===== src/rtl/ccff_bitstream_loader_if.sv =====
// ---------------------------------------------------------------------------
// ccff_bitstream_loader_if
//
// Byte-stream handshake between the chip-level pin/byte front end and the
// configuration-chain loader. A byte moves on any rising clk edge where
// byte_valid and byte_ready are both high.
//
// Signals:
//   byte_data   8  configuration byte, bit 7 is shifted into the chain first
//   byte_valid  1  byte_data holds a byte to be transferred
//   byte_ready  1  loader can take a byte this cycle
//
// Modports:
//   master  byte source (drives byte_data/byte_valid, observes byte_ready)
//   slave   the loader (observes byte_data/byte_valid, drives byte_ready)
// ---------------------------------------------------------------------------
interface ccff_bitstream_loader_if;
    logic [7:0] byte_data;
    logic       byte_valid;
    logic       byte_ready;

    modport master (
        output byte_data,
        output byte_valid,
        input  byte_ready
    );

    modport slave (
        input  byte_data,
        input  byte_valid,
        output byte_ready
    );
endinterface


===== src/rtl/ccff_bitstream_loader.sv =====
// ---------------------------------------------------------------------------
// ccff_bitstream_loader
//
// Writer end of the fabric configuration chain. Bytes arriving on the byte
// interface are serialized MSB-first onto ccff_head, one bit per generated
// prog_clk pulse, for exactly CHAIN_LEN pulses per load. Before any bit is
// shifted, cfg_set is strobed for four clk cycles so the fabric clears its
// configuration. The bit sitting at the far end of the chain (ccff_tail) is
// sampled just before every prog_clk rising edge and folded into a
// CRC-16/CCITT (poly 0x1021, init 0xFFFF) so the previous chain contents
// can be verified after the load.
//
// Parameters:
//   CHAIN_LEN  chain length in bits (>= 1)
//   DIV        clk cycles per prog_clk half period (>= 1)
//   CNT_W      bit-counter width, derived from CHAIN_LEN
//
// Ports:
//   clk        system clock, all logic on its rising edge
//   rst_n      asynchronous active-low reset
//   start      one-cycle pulse, begins a load from IDLE or DONE
//   abort      level, ends a load in progress and returns to IDLE
//   byte_if    byte stream (slave side): byte_data, byte_valid, byte_ready
//   ccff_tail  chain output from the fabric
//   prog_clk   generated chain clock (registered)
//   ccff_head  chain input to the fabric (registered)
//   cfg_set    fabric configuration-clear strobe
//   busy       high in CLEAR, WAIT_BYTE, SHIFT_LO, SHIFT_HI
//   done       high in DONE
//   aborted    sticky abort flag, cleared by the next start
//   tail_crc   running CRC of the bits read back from ccff_tail
// ---------------------------------------------------------------------------
module ccff_bitstream_loader #(
    parameter  int CHAIN_LEN = 2048,
    parameter  int DIV       = 2,
    localparam int CNT_W     = $clog2(CHAIN_LEN + 1)
) (
    input  logic                    clk,
    input  logic                    rst_n,
    input  logic                    start,
    input  logic                    abort,
    ccff_bitstream_loader_if.slave  byte_if,
    input  logic                    ccff_tail,
    output logic                    prog_clk,
    output logic                    ccff_head,
    output logic                    cfg_set,
    output logic                    busy,
    output logic                    done,
    output logic                    aborted,
    output logic [15:0]             tail_crc
);

    // -----------------------------------------------------------------------
    // State encoding
    // -----------------------------------------------------------------------
    localparam logic [2:0] ST_IDLE      = 3'd0;
    localparam logic [2:0] ST_CLEAR     = 3'd1;
    localparam logic [2:0] ST_WAIT_BYTE = 3'd2;
    localparam logic [2:0] ST_SHIFT_LO  = 3'd3;
    localparam logic [2:0] ST_SHIFT_HI  = 3'd4;
    localparam logic [2:0] ST_DONE      = 3'd5;

    // The same phase counter times both the 4-cycle clear strobe and the
    // DIV-cycle prog_clk half periods, so it is sized for the larger one.
    localparam int PH_MAX = (DIV > 4) ? DIV : 4;
    localparam int PH_W   = $clog2(PH_MAX) + 1;

    localparam logic [PH_W-1:0]  HALF_LAST  = PH_W'(DIV - 1);
    localparam logic [PH_W-1:0]  CLEAR_LAST = PH_W'(3);
    localparam logic [PH_W-1:0]  PH_ONE     = PH_W'(1);
    localparam logic [CNT_W-1:0] CNT_FULL   = CNT_W'(CHAIN_LEN);
    localparam logic [CNT_W-1:0] CNT_ONE    = CNT_W'(1);

    localparam logic [15:0] CRC_INIT = 16'hFFFF;
    localparam logic [15:0] CRC_POLY = 16'h1021;

    // -----------------------------------------------------------------------
    // Registers
    // -----------------------------------------------------------------------
    logic [2:0]       state;
    logic [PH_W-1:0]  phase_cnt;
    logic [CNT_W-1:0] bit_cnt;
    logic [3:0]       bits_in_byte;
    logic [7:0]       shift_reg;
    logic             byte_ready_q;

    logic             in_load;
    logic             phase_end;
    logic             last_chain_bit;
    logic             last_byte_bit;

    assign byte_if.byte_ready = byte_ready_q;

    // One step of the MSB-first CRC-16/CCITT for a single serial bit.
    function automatic logic [15:0] crc16_step(input logic [15:0] crc,
                                               input logic        bit_in);
        logic feedback;
        feedback = crc[15] ^ bit_in;
        return {crc[14:0], 1'b0} ^ (feedback ? CRC_POLY : 16'h0000);
    endfunction

    assign in_load        = (state != ST_IDLE) && (state != ST_DONE);
    assign phase_end      = (phase_cnt == HALF_LAST);
    assign last_chain_bit = (bit_cnt == CNT_ONE);
    assign last_byte_bit  = (bits_in_byte == 4'd1);

    // -----------------------------------------------------------------------
    // Control FSM and datapath. All outputs are registered and updated on the
    // same edge as the state, so each output always matches the state the
    // loader is in. ccff_head only changes on the edge that drops prog_clk
    // (or while prog_clk is already low), which gives the fabric DIV cycles
    // of setup before and DIV cycles of hold after every rising edge.
    // When the chain ends partway through a byte, the remaining low-order
    // bits of that byte are simply never shifted.
    // -----------------------------------------------------------------------
    always_ff @(posedge clk or negedge rst_n) begin
        if (!rst_n) begin
            state        <= ST_IDLE;
            phase_cnt    <= '0;
            bit_cnt      <= CNT_FULL;
            bits_in_byte <= '0;
            shift_reg    <= '0;
            byte_ready_q <= 1'b0;
            prog_clk     <= 1'b0;
            ccff_head    <= 1'b0;
            cfg_set      <= 1'b0;
            busy         <= 1'b0;
            done         <= 1'b0;
            aborted      <= 1'b0;
            tail_crc     <= CRC_INIT;
        end else if (abort && in_load) begin
            // Abort wins over any handshake or phase step this cycle; the
            // CRC is left as-is so the partial readback can be inspected.
            state        <= ST_IDLE;
            phase_cnt    <= '0;
            byte_ready_q <= 1'b0;
            prog_clk     <= 1'b0;
            cfg_set      <= 1'b0;
            busy         <= 1'b0;
            done         <= 1'b0;
            aborted      <= 1'b1;
        end else begin
            case (state)
                ST_IDLE, ST_DONE: begin
                    // abort also suppresses a start presented in the same cycle
                    if (start && !abort) begin
                        state     <= ST_CLEAR;
                        phase_cnt <= '0;
                        bit_cnt   <= CNT_FULL;
                        tail_crc  <= CRC_INIT;
                        aborted   <= 1'b0;
                        cfg_set   <= 1'b1;
                        busy      <= 1'b1;
                        done      <= 1'b0;
                        prog_clk  <= 1'b0;
                    end
                end

                ST_CLEAR: begin
                    if (phase_cnt == CLEAR_LAST) begin
                        state        <= ST_WAIT_BYTE;
                        phase_cnt    <= '0;
                        cfg_set      <= 1'b0;
                        byte_ready_q <= 1'b1;
                    end else begin
                        phase_cnt <= phase_cnt + PH_ONE;
                    end
                end

                ST_WAIT_BYTE: begin
                    if (byte_if.byte_valid && byte_ready_q) begin
                        state        <= ST_SHIFT_LO;
                        phase_cnt    <= '0;
                        shift_reg    <= byte_if.byte_data;
                        bits_in_byte <= 4'd8;
                        ccff_head    <= byte_if.byte_data[7];
                        byte_ready_q <= 1'b0;
                    end
                end

                ST_SHIFT_LO: begin
                    if (phase_end) begin
                        // The tail bit is sampled before the rising edge
                        // pushes it out of the chain.
                        state     <= ST_SHIFT_HI;
                        phase_cnt <= '0;
                        prog_clk  <= 1'b1;
                        tail_crc  <= crc16_step(tail_crc, ccff_tail);
                    end else begin
                        phase_cnt <= phase_cnt + PH_ONE;
                    end
                end

                ST_SHIFT_HI: begin
                    if (phase_end) begin
                        phase_cnt    <= '0;
                        prog_clk     <= 1'b0;
                        bit_cnt      <= bit_cnt - CNT_ONE;
                        shift_reg    <= {shift_reg[6:0], 1'b0};
                        bits_in_byte <= bits_in_byte - 4'd1;
                        if (last_chain_bit) begin
                            state <= ST_DONE;
                            busy  <= 1'b0;
                            done  <= 1'b1;
                        end else if (last_byte_bit) begin
                            state        <= ST_WAIT_BYTE;
                            byte_ready_q <= 1'b1;
                        end else begin
                            // shift_reg[6] becomes the new MSB on this edge
                            state     <= ST_SHIFT_LO;
                            ccff_head <= shift_reg[6];
                        end
                    end else begin
                        phase_cnt <= phase_cnt + PH_ONE;
                    end
                end

                default: begin
                    state        <= ST_IDLE;
                    phase_cnt    <= '0;
                    byte_ready_q <= 1'b0;
                    prog_clk     <= 1'b0;
                    cfg_set      <= 1'b0;
                    busy         <= 1'b0;
                    done         <= 1'b0;
                end
            endcase
        end
    end

endmodule


===== src/flat_wrapper.sv =====
// flat-port wrapper written by rule: the top's interface ports become plain ports
module ccff_bitstream_loader_flat 
#(
    parameter  int CHAIN_LEN = 2048,
    parameter  int DIV       = 2,
    localparam int CNT_W     = $clog2(CHAIN_LEN + 1)
)
  (clk, rst_n, start, abort, ccff_tail, prog_clk, ccff_head, cfg_set, busy, done, aborted, tail_crc, byte_if_byte_data, byte_if_byte_valid, byte_if_byte_ready);
  ccff_bitstream_loader_if byte_if_i ();
  input  logic clk;
  input  logic rst_n;
  input  logic start;
  input  logic abort;
  input  logic ccff_tail;
  output logic prog_clk;
  output logic ccff_head;
  output logic cfg_set;
  output logic busy;
  output logic done;
  output logic aborted;
  output logic [15:0] tail_crc;
  input wire logic [$bits(byte_if_i.byte_data)-1:0] byte_if_byte_data;
  input wire logic [$bits(byte_if_i.byte_valid)-1:0] byte_if_byte_valid;
  output wire logic [$bits(byte_if_i.byte_ready)-1:0] byte_if_byte_ready;
  assign byte_if_i.byte_data = byte_if_byte_data;
  assign byte_if_i.byte_valid = byte_if_byte_valid;
  assign byte_if_byte_ready = byte_if_i.byte_ready;
  ccff_bitstream_loader #(.CHAIN_LEN(CHAIN_LEN), .DIV(DIV)) u_core (.clk(clk), .rst_n(rst_n), .start(start), .abort(abort), .byte_if(byte_if_i), .ccff_tail(ccff_tail), .prog_clk(prog_clk), .ccff_head(ccff_head), .cfg_set(cfg_set), .busy(busy), .done(done), .aborted(aborted), .tail_crc(tail_crc));
endmodule

===== config.mk =====
export PLATFORM = asap7
export DESIGN_NAME = ccff_bitstream_loader_flat
export DESIGN_NICKNAME = d
export VERILOG_FILES = /design/src/rtl/ccff_bitstream_loader_if.sv /design/src/rtl/ccff_bitstream_loader.sv /design/src/flat_wrapper.sv
export SDC_FILE = /design/constraint.sdc
export NUM_CORES = 1
export LEC_CHECK = 0
export BUFFER_PORTS_ARGS = -buffer_cell BUFx2_ASAP7_75t_R
export CORE_MARGIN = 1.5
export CORE_UTILIZATION = 60
export CORNER = BC
export CTS_BUF_LIST = BUFx16f_ASAP7_75t_R
export CTS_CLUSTER_DIAMETER = 25
export DETAILED_ROUTE_END_ITERATION = 10
export PLACE_DENSITY_LB_ADDON = 0.3
export SYNTH_ARGS = -nofsm -noshare
export SYNTH_HDL_FRONTEND = slang
export SYNTH_SLANG_ARGS = --single-unit
export TNS_END_PERCENT = 30

===== constraint.sdc =====
# times in ps, capacitances in fF
create_clock -name clk -period 510 [get_ports clk]
set_clock_uncertainty 15 [all_clocks]
set_input_delay 25.5 -clock clk [delete_from_list [all_inputs] [get_ports clk]]
set_output_delay 25.5 -clock clk [all_outputs]
set_load 0.5 [all_outputs]

; ---- Word-level counts from Yosys, hierarchy flattened
; Index checks and enable logic that the tools add are counted.
[word_totals]
register_bits = 52
input_bits = 14
out_inout_bits = 23
word_cells = 135
[op_classes]
add_sub_neg = 3
eq_ne = 28
n_mux = 59
n_bitwise = 3
reduce_logical = 29
[ops]
columns = op, n
row1 = $mux W3, 12
row2 = $mux W16, 2
row3 = $pmux W16 S2, 1
row4 = $mux W1, 26
row5 = $mux W12, 2
row6 = $pmux W12 S2, 1
row7 = $ne A3 B1 Y1 const B, 7
row8 = $reduce_and A4 Y1, 5
row9 = $ne A2 B1 Y1 const B, 8
row10 = $xor A16 B16 Y16, 1
row11 = $pmux W3 S5, 1
row12 = $mux W7, 2
row13 = $pmux W7 S2, 1
row14 = $mux W13, 1
row15 = $eq A12 B1 Y1 const B, 1
row16 = $pmux W3 S4, 1
row17 = $reduce_and A6 Y1, 2
row18 = $sub A12 B1 Y12 const B, 1
row19 = $reduce_bool A2 Y1, 5
row20 = $eq A3 B2 Y1 const B, 3
row21 = $pmux W1 S3, 3
row22 = $reduce_or A3 Y1, 3
row23 = $mux W4, 2
row24 = $pmux W1 S4, 2
row25 = 19 further kinds, 29

; ---- Longest topological paths before layout
; Gate-level depths: netlist (run 1).
[depth]
ltp_word = 6
ltp_mapped = 8
depth_no_buf = 6

; ---- Worst setup path before layout (run 1)
; OpenSTA, ideal clock, no wires.
[synth_path]
path_type = flip-flop to flip-flop
from = register u_core.state[2]
to = register u_core.bit_cnt[10]
setup_ps = 14.8
arrival_ps = 197.6
required_time_ps = 480.2
slack_ps = 282.6
stages_incl_launch_ff = 8
path_buffers = 1
period_less_slack_ps = 227.4
cell_sequence = DFFASRHQNx1 INVx1 NAND2x2 OA21x2 AND3x1 BUFx3 AO31x2 AND3x2
[synth_via]
elab_chain_cells = 5
word_cells_on_any_way = 14
cone_classes = eq/ne (5) / mux (1) / bitwise (1) / reduce/logical (7)
[synth_rtl]
columns = element, line_no
row1 = "start, declared", ccff_bitstream_loader.sv:80  ; logic [2:0] state;
row2 = "start signal, assigned", ccff_bitstream_loader.sv:118  ; state <= ST_IDLE;
row3 = "start signal, assigned", ccff_bitstream_loader.sv:134  ; state <= ST_IDLE;
row4 = "start signal, assigned", ccff_bitstream_loader.sv:147  ; state <= ST_CLEAR;
row5 = "parallel branches: the longest is 5 deep, another holds $reduce_and A4 Y1", n/a
row6 = "end signal, assigned", ccff_bitstream_loader.sv:198  ; bit_cnt <= bit_cnt - CNT_ONE;
row7 = "end, declared", ccff_bitstream_loader.sv:82  ; logic [CNT_W-1:0] bit_cnt;
; Parallel ways; which one is timed is not known.
; A chain may end at the register's enable or synchronous reset.

; ---- Worst setup path after layout (run 1)
[layout_path]
from = register u_core.state[1]
to = register u_core.tail_crc[5]
[layout_via]
elab_chain_cells = 5
word_cells_on_any_way = 14
cone_classes = eq/ne (5) / mux (1) / bitwise (1) / reduce/logical (7)
[layout_rtl]
columns = element, line_no
row1 = "parallel branches: the longest is 5 deep, another holds $reduce_and A4 Y1", n/a
row2 = "end signal, assigned", ccff_bitstream_loader.sv:188  ; tail_crc <= crc16_step(tail_crc, ccff_tail);
row3 = "end, declared", ccff_bitstream_loader.sv:50  ; output logic [15:0] tail_crc
; Parallel ways; which one is timed is not known.

==> impl_metrics.yaml, run 1 <==
sta:
  timing.final.ws_setup_ps: 182.0
  fin_crit_sh: 0.6432
  fin_setup_tns_ps: 0
  hold_viol: 0
  tightest_slew_ps: 195.9
  fmax_ghz: 3.048
  period_minus_slack_ps: 328.0
  rsz0062_at_grt: "no"
  slew_violations: 0
  setup_violations: 0
  slew_headroom: 0.3879
global_route:
  grt_overflow: 0
  grt_pass1_vias: 3004
  grt_max_degree: 53
  grt_use_total: 0.07379
  grt_pass1_wl_um: 1356
detailed_routing:
  route.detailed.drc: 0
  wl_m3_um: 410
  route.m4.wl_um: 84
  num_vias: 3248
  wirelength_um: 808
  wl_m2_um: 295
  drt_first_pass_iters: 4
  drtIter0Drc: 152
  wl_per_cell_um: 1.734
  postRouteAntennaNets: 0
  vias_per_cell: 6.970
layout:
  n_antenna_cell: 0
  multi_input_area_um2: 22.53
  register_area_um2: 19.71
  largest_register_ffs: 16
  area_growth_pct: 16.39
  nets: 417
  num-fill-cells: 390
  drive_gt1_frac: 0.2525
power:
  power_leakage_nw: 28.54
  p_sw_frac: 0.4151
  cellPowerDensity_mw_per_mm2: 15650
  pwr-share-clk: 0.183
  p_sw_mw: 0.3422
  finalPower_mw: 0.8245
  internal_power_mw: 0.4822
  seq_power_share: 0.335
  peakVddDrop_v: 0.003803
  p_comb_frac: 0.482
clocking:
  cts_tree: "done"
  clkSinkCount: 52
  postCtsSetupBuffers: 0
  cts.htree.levels: 2
  post_cts_resized: 0
  clk_pin_slew_ps: 12
  clockBufferDepth: 2
  cts_inserted_buffers: 5
  clk_latency_ps: 33
  root_buffer: "BUFx16f"
logic_synthesis:
  synth_area_um2: 45.27
  ys_ff_latch: 52
  ys_types: 39
  synth_seq_area_share: 0.4354
  postSynthCellCount: 321
  synth.avg_cell_area_um2: 0.1410
  synth_top_area_share: 0.4354
  synth_ff_type: "DFFASRHQNx1"
  synth_warnings: 1
  synthArstFlopShare: 1.000
  synth.area.top_cells: "DFFASRHQNx1 (44%), AOI21x1 (6.7%), AND3x1 (6.2%)"
  yosys.area.top_type: "DFFASRHQNx1"
die:
  die_h_um: 11.69
  rows: 31
  die_w_um: 11.69
  coreArea_um2: 72.32
  initial_core_util: 0.6260
  ios: 37
  die_area_um2: 136.6
setup_path:
  worstSetupPathType: "reg2reg"
  worstSetupEndpointType: "register"
  critPathLaunchType: "register"
  cp_max_fo: 16
  worstPathRequired_ps: 523
  arrival_ps: 341
hold_path:
  hold_path.class: "in2reg"
placed_design:
  hpwl_um: 612.4
  pre_cts_slack_ps: 187.2
  gp_congestion: 0.5191
  io_buffers: 36
run:
  max_cap_viol_count: 0
run_status:
  status: "finished clean"
final timing paths:
path                                                 startpoint  cells after the start  slack (ps)                              end
min in group asynchronous                                 rst_n                      1          13  u_core.phase_cnt[0]$_DFFE_PN0P_
worst min register to register  u_core.shift_reg[5]$_DFFE_PN0P_                      1          24  u_core.shift_reg[5]$_DFFE_PN0P_
max in group asynchronous                                 rst_n                      1         384   u_core.tail_crc[2]$_DFFE_PN1P_
worst max register to register      u_core.state[1]$_DFFE_PN0P_                      6         182   u_core.tail_crc[5]$_DFFE_PN1P_
worst min-delay path                       byte_if_byte_data[4]                      4           6  u_core.shift_reg[4]$_DFFE_PN0P_
worst max-delay path                u_core.state[1]$_DFFE_PN0P_                      6         182   u_core.tail_crc[5]$_DFFE_PN1P_
critical path, stage by stage (launching register included):
cell         delay, ps
DFFASRHQNx1         75
INVx1               36
AND3x1              55
NAND2x1             23
AO32x1              69
OR3x1               34
OA21x2              13
placed cells by master (no fill, tap or decap), types with 2 or more instances in the layout:
cell / synthesis / routed
AO21x1: 19 / 19
OR2x2: 3 / 3
OAI21x1: 7 / 7
INVx2: 1 / 3
AOI211x1: 2 / 2
BUFx16f: 0 / 5
OA211x2: 10 / 10
AO32x1: 4 / 4
NAND2x1: 25 / 25
AOI21x1: 26 / 26
AND2x2: 13 / 13
INVx1: 40 / 40
AO31x2: 3 / 3
AND4x1: 6 / 6
NAND3x1: 3 / 3
BUFx2: 6 / 37
OR4x1: 4 / 4
INVx3: 1 / 2
OA21x2: 17 / 17
DFFASRHQNx1: 52 / 52
XNOR2x2: 4 / 4
OR3x1: 14 / 14
AND3x1: 32 / 32
AOI22x1: 2 / 2
NOR2x1: 7 / 7
TIEHIx1: 1 / 52
power by group through the flow:
| stage | Combinational [mW] | Clock (mW) | Sequential, mW |
|---|---|---|---|
| global placement | 0.391 | 0 | 0.277 |
| floorplan | 0.371 | 0 | 0.259 |
| global route | 0.415 | 0.156 | 0.281 |
| finish | 0.398 | 0.151 | 0.276 |
| detailed placement | 0.395 | 0 | 0.279 |
| CTS | 0.397 | 0.152 | 0.276 |
logic make-up after synthesis:
group / after synthesis / share of synthesized area
xor gates and xnor gates: 5 / 0.01804
other: 1 / 0.0009662
DFF: 52 / 0.4354
buffers and inverters: 55 / 0.06602
AOI/OAI and AO/OA: 95 / 0.2444
and+or+nand+nor: 113 / 0.2351
cell usage after synthesis, types with 3 or more instances:
library cell,number
BUFx3,6
AND2x2,13
AOI21x1,26
AO31x2,3
OR3x1,14
OAI21x1,7
INVx1,40
DFFASRHQNx1,52
OR4x1,4
NOR2x1,7
AO21x1,19
BUFx2,6
NAND3x1,3
AND3x1,32
OR2x2,3
NAND2x1,25
AND4x1,6
AO32x1,4
OA21x2,17
XNOR2x2,4
OA211x2,10
layout make-up:
type | count | share of cell area
timing repair buffer | 37 | 0.05119
clock buffer | 5 | 0.03044
inverter | 42 | 0.03569
sequential | 52 | 0.3741
tie | 52 | 0.04317
clock inverter | 3 | 0.003597
multi-input combinational | 213 | 0.4275
tap | 62 | 0.03431
timing repair:
item                                    in CTS  in global routing
hold endpoints to repair                     1                  0
hold buffers                                 1                  0
endpoints found under the setup margin       0                  0
metrics by stage:
stage / hold slack (ps) / util / cell area (µm²) / cells
3_5_place_dp: 23.87 / 0.7028 / 50.83 / 457
2_1_floorplan: -15.29 / - / 47.50 / 372
4_1_cts: 7.019 / 0.7286 / 52.69 / 466
3_3_place_gp: 23.41 / 0.7028 / 50.83 / 457
5_1_grt: 6.128 / 0.7286 / 52.69 / 466
6_report: 5.778 / 0.7286 / 52.69 / 466
metal layers:
metal  vias up  track usage  share of wire
M3         226       0.1528           0.51
M1        1219            -              -
M7           -            0              0
M2        1776       0.1678           0.37
M4          27      0.02116           0.10
M6           0            0              0
M5           0      0.01637          0.022
(Power assumes the default switching activity.)
==> run 2: changes to the inputs <==
Settings changed: ABC_AREA set to 1.
Clock period 510 ps to 330 ps, I/O delays scaled along.
==> run 2 against run 1 <==
  * Count of clock-buffer cells in the layout did not move
  * Setup slack got worse by 140 ps
  * Critical path depth grew 1
  * Power rose by 110%
  * Design area rose by 11%
  * Sequential power up 82%
  * Die area up 7.9%
  * Critical endpoint is now u_core.tail_crc[3]$_DFFE_PN1P_
==> impl_metrics.yaml, run 2 <==
power:
  p_sw_mw: 0.8319
  cellPowerDensity_mw_per_mm2: 30220
  p_comb_frac: 0.583
  power_leakage_nw: 28.95
  finalPower_mw: 1.772
  peakVddDrop_v: 0.008117
  p_sw_frac: 0.4695
  seq_power_share: 0.283
  internal_power_mw: 0.9398
  pwr-share-clk: 0.133
logic_synthesis:
  ys_top_cells_by_count: "NAND2x1 (74), NOR2x1 (55), DFFASRHQNx1 (52)"
  synthArstFlopShare: 1.000
  ys_ff_latch: 52
  ys_types: 30
  synth_seq_area_share: 0.3931
  synth_area_um2: 50.14
  synth_top_area_share: 0.3931
  synth_ff_type: "DFFASRHQNx1"
  synth.area.top_cells: "DFFASRHQNx1 (39%), NAND2x1 (13%), NOR2x1 (9.6%)"
  synth_warnings: 1
  yosys.area.top_type: "DFFASRHQNx1"
  yosysMostFrequentCell: "NAND2x1"
  postSynthCellCount: 380
  synth.avg_cell_area_um2: 0.1319
hold_path:
  hold_path.class: "in2reg"
placed_design:
  gp_congestion: 0.6369
  io_buffers: 36
  numPlacedInstances: 526
  hpwl_um: 684.4
sta:
  fin_crit_sh: 0.8826
  fmax_ghz: 3.433
  slew_violations: 0
  period_minus_slack_ps: 291.3
  hold_viol: 0
  whs_ps: 3.864
  slew_headroom: 0.6574
  fin_setup_tns_ps: 0
  rsz0062_at_grt: "no"
  tightest_slew_ps: 109.6
  setup_violations: 0
setup_path:
  worstSetupPathType: "reg2reg"
  arrival_ps: 293
  cp_max_fo: 32
  worstPathRequired_ps: 332
  critPathLaunchType: "register"
  worstSetupEndpointType: "register"
clocking:
  clk_pin_slew_ps: 12
  clkSinkCount: 52
  cts_tree: "done"
  root_buffer: "BUFx16f"
  clockBufferDepth: 2
  cts.htree.levels: 2
  clk_latency_ps: 33
  post_cts_resized: 0
  cts_inserted_buffers: 5
  postCtsSetupBuffers: 0
global_route:
  grt_pass1_wl_um: 1529
  grt_overflow: 0
  grt_use_total: 0.07737
  grt_max_degree: 33
  grt_pass1_vias: 3370
die:
  ios: 37
  die_h_um: 12.14
  die_area_um2: 147.4
  coreArea_um2: 81.31
  rows: 33
  initial_core_util: 0.6166
  die_w_um: 12.14
layout:
  nets: 493
  final_common_cell: "NAND2x1"
  n_antenna_cell: 0
  multi_input_area_um2: 26.71
  register_area_um2: 19.71
  num-fill-cells: 446
  largest_register_ffs: 16
  area_growth_pct: 16.92
  final-instance-count-excl-fill: 546
  final_cell_mix: "NAND2x1 (74), NOR2x1 (55), DFFASRHQNx1 (52), TIEHIx1 (52), BUFx2 (48)"
  drive_gt1_frac: 0.1854
detailed_routing:
  wl_per_cell_um: 1.656
  drt_first_pass_iters: 2
  route.detailed.drc: 0
  drtIter0Drc: 102
  vias_per_cell: 6.374
  wirelength_um: 904
  postRouteAntennaNets: 0
  num_vias: 3480
run:
  max_cap_viol_count: 0
run_status:
  status: "finished clean"
## run 2: changes by cell type in the layout (fill, tap and decap cells not counted), sizes merged, moves of 16 or more
| cell | change |
|---|---|
| NAND2 | +49 |
| AO21 | +24 |
| OAI21 | +22 |
| BUF | +16 |
| NOR2 | +51 |
| AND3 | -25 |
## run 2: critical path, cell delays in order, from the launching register on
cell and delay, ps:
DFFASRHQNx1 74, INVx4 22, AOI21x1 14, NOR2x1 22, NAND2x1 23, AO21x2 60, AO21x1 29, NAND2x1 9
## run 2: per-stage QoR
step	area (µm²)	setup slack (ps)	util
after CTS	58.63	42.56	0.7210
after detailed placement	55.93	45.92	0.6878
final	58.63	38.73	0.7210
after global routing	58.63	30.80	0.7210
after global placement	55.93	50.61	0.6878
after floorplan	52.37	99.48	-
## run 2: repair_timing
action	CTS	global route
endpoints found under the setup margin	0	0
hold endpoints to repair	17	0
hold buffers	12	0
## run 2: layer usage
| metal | global-route usage | vias to the layer above | wire, µm |
|---|---|---|---|
| M1 | - | 1353 | - |
| M2 | 0.1685 | 1878 | 322 |
| M3 | 0.1691 | 214 | 471 |
| M4 | 0.01765 | 35 | 80 |
| M5 | 0.01872 | 0 | 30 |
| M6 | 0 | 0 | 0 |
| M7 | 0 | - | 0 |
## run 2: final timing paths
kind | startpoint | to | slack (ps) | depth (start not counted)
max in group asynchronous | rst_n | u_core.bit_cnt[4]$_DFFE_PN0P_ | 223 | 4
min | byte_if_byte_data[0] | u_core.shift_reg[0]$_DFFE_PN0P_ | 4 | 4
min reg2reg | u_core.done$_DFFE_PN0P_ | u_core.done$_DFFE_PN0P_ | 23 | 1
max | u_core.state[0]$_DFFE_PN0P_ | u_core.tail_crc[3]$_DFFE_PN1P_ | 39 | 7
min in group asynchronous | rst_n | u_core.done$_DFFE_PN0P_ | 8 | 3
max reg2reg | u_core.state[0]$_DFFE_PN0P_ | u_core.tail_crc[3]$_DFFE_PN1P_ | 39 | 7
## run 2: cell type report
class | instances | area share
multi-input cells | 266 | 0.4556
tie cells | 52 | 0.03880
clock buffers | 5 | 0.02736
inverters | 49 | 0.03830
clock inverters | 3 | 0.003730
flip-flops and latches | 52 | 0.3362
repair buffers | 53 | 0.06715
well taps | 66 | 0.03283
## run 2: power groups by stage
stage / clock, mW / combinational, mW / sequential [mW]
floorplan: 0 / 0.935 / 0.472
global placement: 0 / 1.01 / 0.503
detailed placement: 0 / 1.03 / 0.504
CTS: 0.238 / 1.03 / 0.502
global route: 0.247 / 1.08 / 0.509
finish: 0.236 / 1.03 / 0.502
## run 2: cells by family after synthesis
logic type	after synthesis	synth area share
flops	52	0.3931
simple gates	162	0.3079
buf+inv	61	0.07328
compound gates	99	0.2088
xor+xnor	5	0.01599
other cells	1	0.0008723
==> run 3: changes to the inputs <==
Settings changed: CAP_MARGIN set to 20, MAX_ROUTING_LAYER set to M5.
==> run 3 against run 2 <==
  * Wire length shrank 1.0%
  * Design area is essentially flat
  * Global-route usage grew 2.2 points
  * Maximum frequency grew 0.35%
  * Die area is the same
  * Flip-flop and latch count is the same
  * Critical path depth is the same
==> impl_metrics.yaml, run 3 (synthesis gave the netlist of run 2 again) <==
power:
  internal_power_mw: 0.9398
  peakVddDrop_v: 0.007076
  power_leakage_nw: 28.97
  pwr-share-clk: 0.134
  p_sw_frac: 0.4687
  cellPowerDensity_mw_per_mm2: 30170
  p_sw_mw: 0.8291
  p_comb_frac: 0.582
  seq_power_share: 0.284
detailed_routing:
  num_vias: 3429
  wirelength_um: 895
  drtIter0Drc: 83
  wl_per_cell_um: 1.639
  route.detailed.drc: 0
  vias_per_cell: 6.280
  postRouteAntennaNets: 0
  drt_first_pass_iters: 4
setup_path:
  critPathLaunch: "u_core.state[0]$_DFFE_PN0P_"
  critPathLaunchType: "register"
  path_delay_family: "compound AO/OA/AOI/OAI gates"
  critPathBufInv: 1
  cp_common_cell: "NAND2x1"
  worstPathRequired_ps: 332
  critical_path.slowest_cell: "DFFASRHQNx1"
  cp_max_fo: 32
  worstSetupPathType: "reg2reg"
  arrival_ps: 293
  worstSetupEndpointType: "register"
  cpPeakStageDelay_ps: 73
  path_cells: "INVx4 > AOI21x1 > NOR2x1 > NAND2x1 > AO21x2 > AO21x1 > NAND2x1"
  worstReg2RegStart: "u_core.state[0]$_DFFE_PN0P_"
die:
  coreArea_um2: 81.31
  rows: 33
  die_w_um: 12.14
  initial_core_util: 0.6166
  ios: 37
  die_h_um: 12.14
  die_area_um2: 147.4
clocking:
  clk_latency_ps: 33
  root_buffer: "BUFx16f"
  cts.htree.levels: 2
  cts_inserted_buffers: 5
  clockBufferDepth: 2
  clk_pin_slew_ps: 11
  cts_tree: "done"
  clkSinkCount: 52
  post_cts_resized: 0
global_route:
  grt_pass1_wl_um: 1513
  grt_pass1_vias: 3290
  grt_max_degree: 33
  grt_use_total: 0.09972
  grt_overflow: 0
placed_design:
  gp_congestion: 0.6841
  numPlacedInstances: 526
  place_area_um2: 55.93
  hpwl_um: 674.7
  io_buffers: 36
sta:
  rsz0062_at_grt: "no"
  period_minus_slack_ps: 290.3
  slew_violations: 0
  fin_setup_tns_ps: 0
  setup_violations: 0
  hold_viol: 0
  fin_crit_sh: 0.8796
  fmax_ghz: 3.445
  tightest_slew_ps: 110.2
  slew_headroom: 0.6557
layout:
  largest_register_ffs: 16
  drive_gt1_frac: 0.1875
  final_common_cell: "NAND2x1"
  area_growth_pct: 16.95
  num-fill-cells: 446
  n_antenna_cell: 0
  final-instance-count-excl-fill: 546
  postLayoutCellArea_um2: 58.64
  nets: 493
  final_cell_mix: "NAND2x1 (74), NOR2x1 (55), DFFASRHQNx1 (52), TIEHIx1 (52), BUFx2 (48)"
hold_path:
  hold_path.class: "in2reg"
  hp-start: "byte_if_byte_data[0]"
run_status:
  status: "finished clean"
run:
  max_cap_viol_count: 0
run 3: final timing paths:
| path | end | slack, ps | cells after the start |
|---|---|---|---|
| max | u_core.tail_crc[6]$_DFFE_PN1P_ | 40 | 7 |
| min | u_core.shift_reg[0]$_DFFE_PN0P_ | 4 | 4 |
| max reg2reg | u_core.tail_crc[6]$_DFFE_PN1P_ | 40 | 7 |
| min reg2reg | u_core.done$_DFFE_PN0P_ | 23 | 1 |
| max in group asynchronous | u_core.bit_cnt[4]$_DFFE_PN0P_ | 222 | 4 |
| min in group asynchronous | u_core.cfg_set$_DFFE_PN0P_ | 9 | 3 |
run 3: stage by stage:
step / utilization / hold WS (ps) / total power, mW / setup WS, ps
2_1_floorplan: - / -24.29 / 1.406 / 99.48
3_3_place_gp: 0.6878 / 15.82 / 1.516 / 50.43
3_5_place_dp: 0.6878 / 15.96 / 1.528 / 46.94
4_1_cts: 0.7212 / 3.822 / 1.774 / 43.54
5_1_grt: 0.7212 / 3.427 / 1.840 / 29.82
6_report: 0.7212 / 4.396 / 1.769 / 39.75
run 3: area by class of cell:
type	count	area [µm²]	area share
repair buffers	53	3.937	0.06713
flip-flops and latches	52	19.71	0.3362
clock inverters	3	0.2333	0.003978
clock buffers	5	1.604	0.02735
inverters	49	2.245	0.03829
tie cells	52	2.274	0.03879
multi-input cells	266	26.71	0.4555
well taps	66	1.925	0.03282
run 3: power by group through the flow:
stage	clock network, mW	registers (mW)	logic (mW)
final	0.238	0.502	1.03
after global placement	0	0.503	1.01
after CTS	0.240	0.502	1.03
after floorplan	0	0.472	0.935
after global routing	0.248	0.511	1.08
after detailed placement	0	0.506	1.02
run 3: worst register-to-register path: stages (launching register included):
cell         delay (ps)
DFFASRHQNx1          73
INVx4                22
AOI21x1              14
NOR2x1               23
NAND2x1              23
AO21x2               59
AO21x1               37
NAND2x1               8
run 3: per-layer routing:
layer	part of all wire	wire length [µm]	vias up	global-route usage
M7	0	0	-	-
M6	0	0	0	-
M5	0.040	36	0	0.02423
M4	0.083	74	31	0.01471
M3	0.52	469	188	0.1639
M2	0.35	313	1857	0.1678
M1	-	-	1353	-
run 3: what timing repair did:
item | in CTS | in global routing
hold buffers | 12 | 0
setup buffers | 0 | 0
endpoints found under the hold margin | 17 | 0
